### src/rtl/csr_counter_file.sv
// Machine/user counter CSR file: mcycle, minstret and NUM_EVT mhpmcounters with CSRRW/RS/RC read-modify-write.
// Optional mcountinhibit register at 0x320 is built when CSR_COUNTINHIBIT_EN is defined.
module csr_counter_file #(
    parameter int CNT_WIDTH = 64,
    parameter int NUM_EVT   = 4
) (
    input  logic                                clk,
    input  logic                                rst,
    input  logic                                csr_en,
    input  logic [2:0]                          csr_funct3,
    input  logic [11:0]                         csr_addr,
    input  logic [4:0]                          csr_rs1_idx,
    input  logic [31:0]                         csr_wdata,
    input  logic                                retire,
    input  logic [(NUM_EVT > 0 ? NUM_EVT : 1)-1:0] evt,
    output logic [31:0]                         csr_rdata,
    output logic                                csr_hit,
    output logic                                csr_illegal
);

    localparam int NUM_CNT = 3 + NUM_EVT;

    logic [CNT_WIDTH-1:0] cnt_q [NUM_CNT];
    logic [CNT_WIDTH-1:0] cnt_d [NUM_CNT];
    logic [NUM_CNT-1:0]   inh;
    logic [NUM_CNT-1:0]   cnt_sel;
    logic [NUM_CNT-1:0]   inc_vec;

    logic        region_m;
    logic        region_u;
    logic        hi_half;
    logic [4:0]  off;
    logic        cnt_hit;
    logic        inh_hit;
    logic        f3_valid;
    logic        wr_att;
    logic        do_wr;
    logic [31:0] operand;
    logic [31:0] new_val;
    logic [63:0] rd64;

    assign off      = csr_addr[4:0];
    assign hi_half  = csr_addr[7];
    assign region_m = (csr_addr[11:8] == 4'hB) && (csr_addr[6:5] == 2'b00);
    assign region_u = (csr_addr[11:8] == 4'hC) && (csr_addr[6:5] == 2'b00);

    always_comb begin
        cnt_sel = '0;
        for (int i = 0; i < NUM_CNT; i++) begin
            if (i != 1) begin
                cnt_sel[i] = (region_m || region_u) && (off == 5'(i));
            end
        end
    end

    assign cnt_hit = |cnt_sel;

`ifdef CSR_COUNTINHIBIT_EN
    localparam logic [NUM_CNT-1:0] INH_MASK = ~NUM_CNT'(2);
    logic [NUM_CNT-1:0] inh_q;
    logic [NUM_CNT-1:0] inh_d;

    assign inh_hit = (csr_addr == 12'h320);
    assign inh     = inh_q;

    always_comb begin
        inh_d = inh_q;
        if (do_wr && inh_hit) begin
            inh_d = new_val[NUM_CNT-1:0] & INH_MASK;
        end
    end

    always_ff @(posedge clk or posedge rst) begin
        if (rst) begin
            inh_q <= '0;
        end else begin
            inh_q <= inh_d;
        end
    end
`else
    assign inh_hit = 1'b0;
    assign inh     = '0;
`endif

    assign csr_hit = cnt_hit | inh_hit;

    always_comb begin
        rd64 = '0;
        for (int i = 0; i < NUM_CNT; i++) begin
            if (cnt_sel[i]) begin
                rd64 = 64'(cnt_q[i]);
            end
        end
        csr_rdata = hi_half ? rd64[63:32] : rd64[31:0];
        if (inh_hit) begin
            csr_rdata = 32'(inh);
        end
    end

    // funct3 values x00 are not CSR operations.
    assign f3_valid = (csr_funct3[1:0] != 2'b00);
    assign operand  = csr_funct3[2] ? {27'b0, csr_rs1_idx} : csr_wdata;
    assign wr_att   = (csr_funct3[1:0] == 2'b01) || (csr_rs1_idx != 5'd0);

    always_comb begin
        case (csr_funct3[1:0])
            2'b10:   new_val = csr_rdata | operand;
            2'b11:   new_val = csr_rdata & ~operand;
            default: new_val = operand;
        endcase
    end

    assign csr_illegal = csr_en && f3_valid &&
                         (!csr_hit || (wr_att && (csr_addr[11:10] == 2'b11)));
    assign do_wr       = csr_en && f3_valid && wr_att && csr_hit && !csr_illegal;

    always_comb begin
        inc_vec    = '0;
        inc_vec[0] = 1'b1;
        inc_vec[2] = retire;
        for (int k = 0; k < NUM_EVT; k++) begin
            inc_vec[3+k] = evt[k];
        end
    end

    // A write to either half wins over that counter's increment, so no carry crosses halves.
    always_comb begin
        for (int i = 0; i < NUM_CNT; i++) begin
            cnt_d[i] = cnt_q[i];
            if (i == 1) begin
                cnt_d[i] = '0;
            end else if (do_wr && cnt_sel[i]) begin
                if (hi_half) begin
                    cnt_d[i] = CNT_WIDTH'({new_val, cnt_q[i][31:0]});
                end else begin
                    cnt_d[i] = {cnt_q[i][CNT_WIDTH-1:32], new_val};
                end
            end else if (inc_vec[i] && !inh[i]) begin
                cnt_d[i] = cnt_q[i] + CNT_WIDTH'(1);
            end
        end
    end

    always_ff @(posedge clk or posedge rst) begin
        if (rst) begin
            for (int i = 0; i < NUM_CNT; i++) begin
                cnt_q[i] <= '0;
            end
        end else begin
            for (int i = 0; i < NUM_CNT; i++) begin
                cnt_q[i] <= cnt_d[i];
            end
        end
    end

endmodule
### config.mk
export PLATFORM = ihp-sg13g2
export DESIGN_NAME = csr_counter_file
export DESIGN_NICKNAME = d
export VERILOG_FILES = /design/src/rtl/csr_counter_file.sv
export SDC_FILE = /design/constraint.sdc
export NUM_CORES = 2
export LEC_CHECK = 0
export BUFFER_PORTS_ARGS = -buffer_cell sg13g2_buf_2
export CORE_UTILIZATION = 30
export DETAILED_ROUTE_END_ITERATION = 8
export PLACE_DENSITY = 0.43
export SLEW_MARGIN = 25
export SYNTH_ARGS = -nofsm -noshare
export SYNTH_HDL_FRONTEND = slang
export SYNTH_SLANG_ARGS = --single-unit
### constraint.sdc
create_clock -name clk -period 7.6 [get_ports clk]
set_clock_uncertainty 0.05 [all_clocks]
set_input_delay 1.52 -clock clk [delete_from_list [all_inputs] [get_ports clk]]
set_output_delay 1.52 -clock clk [all_outputs]
set_load 0.02 [all_outputs]
Yosys cells after proc, flatten, opt, wreduce, memory -nomap -nowiden --
Cells that the tools add are included.
Storage, ports and cells: register bits after elaboration 384, bits of input ports 60, output and inout bits 34, word-level logic and storage cells 110
Cells by class: add/subtract/negate cells 6, eq/ne operators 23, multiplexer cells 21, bitwise gates (word level) 3, reductions and logical operators 45
Operators by type and width (count):
- 64-bit two-way mux | 18
- 64-bit by 1-bit adder with 64-bit output, second input constant | 6
- 32-bit two-way mux | 2
- 32-bit case mux with 2 select lines | 1
- 32-bit bitwise AND | 1
- 32-bit inverter | 1
- 32-bit bitwise OR | 1
- 2-bit != test, second input constant | 12
- 1-bit logical AND | 20
- 2-bit AND reduction | 10
- 5-bit by 3-bit equality test with 1-bit output, second input constant | 3
- 2-bit nonzero test | 6
- 5-bit by 2-bit equality test with 1-bit output, second input constant | 2
- 4-bit equality test, second input constant | 2
- 2-bit equality test, second input constant | 3
- 6-bit OR reduction | 1
- 5-bit zero test | 1
- 5-bit nonzero test | 1
- 1-bit logical OR | 3
- 2-bit by 1-bit equality test with 1-bit output, second input constant | 1
- 1-bit zero test | 2
- 2-bit zero test | 1

Longest topological paths before layout --
depth after elaboration 15, depth in mapped cells 14, mapped depth without buffers 7

Worst setup path after synthesis --
Ideal clock, no wire load.
path type in2out, from in csr_addr[2], to out csr_rdata[8], arrival 2.547 ns, required time 6.030 ns, setup slack 3.483 ns, cell stages on the path 7, path buffers 4, cells stage by stage buf_8 -> buf_8 -> nor4_2 -> buf_8 -> buf_8 -> a21oi_1 -> a221oi_1
Between the ends: word-level cells in the longest chain between the ends 9, elaborated cells on any way between the ends 19, those cells by class eq/ne (5); mux (7); reduce/logical (7)
RTL lines:
- start, declared | RTL line 11 | input logic [11:0] csr_addr,
- 5-bit zero test | RTL line 51 | cnt_sel[i] = (region_m || region_u) && (off == 5'(i));
- 1-bit logical AND | RTL line 51
- 64-bit two-way mux (5 in series) | RTL line 90 | if (cnt_sel[i]) begin
- 64-bit two-way mux * | RTL line 90
- 32-bit two-way mux * | RTL line 94 | csr_rdata = hi_half ? rd64[63:32] : rd64[31:0];
- end, declared | RTL line 16 | output logic [31:0] csr_rdata,
Mark *: on every way between the ends. The rest lies on a longest branch, timed or not.

Worst setup path after layout --
from in csr_addr[11], to out csr_rdata[20]
Between the ends: word-level cells in the longest chain between the ends 11, elaborated cells on any way between the ends 18, those cells by class eq/ne (2); mux (7); reduce/logical (9)
RTL lines (RTL line):
- 4-bit equality test, on equally long branches | 44, 45
- 1-bit logical AND, on equally long branches | 44, 45
- 1-bit logical OR * | 51
- 1-bit logical AND | 51
- 64-bit two-way mux (5 in series) | 90
- 64-bit two-way mux * | 90
- 32-bit two-way mux * | 94
Marks and branches as above.

==> metrics.md <==
| Metric | Value |
|---|---|
| Status | complete, no violations |
| Top Family by Delay on Critical Path | buffers and inverters |
| Placed Cells | 3,615 |
| Clock Sinks | 384 |
| Largest stage delay, worst path | 0.44 ns |
| Syn Inst Count | 3,778 |
| Pre-antenna DRT Iters | 5 |
| DR iter-0 viols | 3,729 |
| Reg2Reg Depth | 7 |
| Crit path time final | 5.412 ns |
| Syn Std Cell Area | 0.05409 mm^2 |
| Port bufs | 93 |
| Vias in the first global route | 29,700 |
| Vias | 31,570 |
| Final Total Pwr | 0.005198 W |
| Clk Latency, worst-skew pair | 0.31 ns |
| Worst path arrival time | 3.84 ns |
| Setup bufs post-CTS | 0 |
| Max-fanout violation count | 0 |
| Root Buffer | buf_16 |
| Total track usage | 13.41% |
| Setup CP Type | in2out |
| Row Count | 111 |
| Slew @ Worst Pin | 1.280 ns |
| Final Hold Vio Count | 0 |
| Max Buffers Root-to-Sink | 3 |
| Detailed Place HPWL | 185,900 um |
| Critical path destination | csr_rdata[20] |
| Chip Width | 459.6 um |
| FF+latch area | 0.01881 mm^2 |
| WP depth | 11 |
| First-pass GRT wire length | 297,300 um |
| Reg2reg setup slack | 4.49 ns |
| CTS buffer count | 57 |
| Core Area | 0.1780 mm^2 |
| Seq cells post-synth | 384 |
| Post-synth top area share | 34.78% |
| Dominant cells by area after synthesis | dfrbpq_1 35%, a221oi_1 7.3%, nand3_1 4.9% |
| Antenna-violating nets left | 0 |
| Setup crit start | csr_addr[11] |
| Startpoint Class | input pin |
| Avg Cell Area, Syn | 14.32 um^2 |
| CTS tree | built |
| RSZ-0062 raised after global routing | false |
| Crit path max fanout | 8 |
| Relative slew slack | 48.94% |
| Final GP Congestion | 0.7208 |
| R2r endpoint | cnt_q[100] |
| # resized after CTS | 0 |
| Share of cells above drive strength 1 | 5.528% |
| WP buf/inv | 6 |
| Final period utilization | 71.21% |
| Reg clk slew, reported paths | 0.03 ns |
| # IOs | 94 |
| Nets | 3,734 |
| Largest regs | cnt_q: 384 flops |
| Number of H-tree levels | 3 |
| Worst Path Required | 6.03 ns |
| Grt ovf | 0 |
| Max rail drop VDD | 1.689 mV |
| Fillers | 12,030 |
| Die footprint | 0.2112 mm^2 |
| Largest area contributor in the netlist | dfrbpq_1 |
| Post-Route Utilization | 30.19% |
| Biggest register | cnt_q |
| Crit-path most repeated cell | buf_1 |
| WL per Instance | 61.53 um |
| Worst path cell trace | buf_2 > nor2b_2 > nand2_1 > nor2_1 > buf_1 > buf_1 > buf_1 > buf_1 > a22oi_1 > a22oi_1 > buf_2 |
| Most frequent cells in the layout | 399 x buf_1, 384 x dfrbpq_1, 295 x nand3_1 |
| Largest net degree at the start of global routing | 9 |
| Yosys Warn Count | 1 |
| Pwr dens | 96.70 mW/mm^2 |
| Die H | 459.6 um |
| Final Instance Count excl. Fillers | 3,672 |
| Tap cells | 0 |
| Syn-to-layout area delta | -0.6239% |
| Hold Path Class | reg2reg |
| Worst r2r src | cnt_q[132] |
| Max FFs per register | 384 |
| # Max-Cap Violations | 0 |
| Lkg Pwr | 7961 nW |
| Multi-input gate area | 0.02788 mm^2 |
| # setup viols final | 0 |
| Critical Path End Type | primary output |
| Initial Utilization | 30.38% |
| Fmax achieved | 184.8 MHz |
| Slowest-stage cell, CP | nor2_1 |
| Commonest non-fill, non-tap cell in the layout | buf_1 |
| Seq/Total Area, Yosys | 34.78% |
| Antenna violations before repair | 2 |
| Post-DR vias/cell | 8.598 |
| Diode count | 0 |
| Yosys cell types | 38 |
| Setup_tns | 0 ns |
| Final slew viol count | 0 |
| DR DRC count | 0 |
| Net Count, Synth | 3,838 |
| Total Wirelength | 225,900 um |
| Hold buffers post-CTS | 0 |
per-layer routing:
metal / track usage (%) / wire [um] / vias up
Metal5: 1.155 / 6348 / -
Metal4: 2.095 / 22130 / 202
Metal3: 22.75 / 105800 / 2028
Metal2: 28.12 / 91620 / 15630
Metal1: - / - / 13710
where the power goes:
part           switching (W)  internal, W
Clock               0.000670      0.00109
Sequential          0.000151      0.00282
Combinational       0.000322     0.000131
cell type report:
class | count | share of cell area (%)
Clock buffer | 57 | 4.810
Inverter | 131 | 1.330
Multi-Input combinational cell | 2606 | 51.87
Sequential cell | 384 | 35.00
Timing Repair Buffer | 494 | 6.991
synth_stat cells:
cell type    n
a221oi_1   273
nand2_2      4
nor4_2      15
and4_1      79
nor2b_2      3
buf_1      272
nor4_1      84
mux2_1     132
xnor2_1     28
buf_2      234
a21o_1      29
and3_1      63
a21oi_2      4
and3_2       1
dfrbpq_1   384
nor2_2       5
nand4_1    164
nand3_1    295
or4_1        7
buf_16       1
nor2b_1     32
nor3_1     149
nand3b_1    10
nand2_1    248
mux4_1      12
xor2_1      11
a21oi_1    194
buf_4      110
nand2b_1    46
nor2_1     215
and2_1     118
or2_1       31
o21ai_1    248
a22oi_1     81
buf_8       40
nor3_2      18
or3_1        7
inv_1      131
stage by stage:
| step | hold WS, ns | setup slack (ns) | instance area [um^2] |
|---|---|---|---|
| detailed placement | 0.2526 | 2.328 | 51160 |
| global route | 0.2789 | 2.123 | 53750 |
| CTS | 0.2612 | 2.324 | 53750 |
| finish | 0.2632 | 2.188 | 53750 |
| global placement | 0.2484 | 2.370 | 51160 |
| floorplan | 0.2229 | 2.565 | 54090 |
how the worst min path moves through the flow:
stage                     from          to  slack [ns]  depth (start not counted)
floorplan           cnt_q[224]  cnt_q[224]        0.22                          2
global placement    cnt_q[224]  cnt_q[224]        0.25                          2
detailed placement  cnt_q[112]  cnt_q[112]        0.25                          2
CTS                 cnt_q[224]  cnt_q[224]        0.26                          2
global route        cnt_q[422]  cnt_q[422]        0.28                          2
finish              cnt_q[224]  cnt_q[224]        0.26                          2
worst reg2reg max path: cells and delay by family (launching register included):
kind | cells | stage delay (ns)
flops | 1 | 0.24
buf+inv | 1 | 0.44
simple gates | 2 | 0.42
compound gates | 4 | 1.80
kinds of logic after synthesis:
kind of cell,after synthesis,synth area share [%]
multiplexers,144,5.274
AND/OR/NAND/NOR,1594,28.07
AO/OA/AOI/OAI,829,17.15
buffers and inverters,788,13.67
flip-flops,384,34.78
XOR/XNOR,39,1.047
Note: power is estimated with default switching activity, not from simulation.
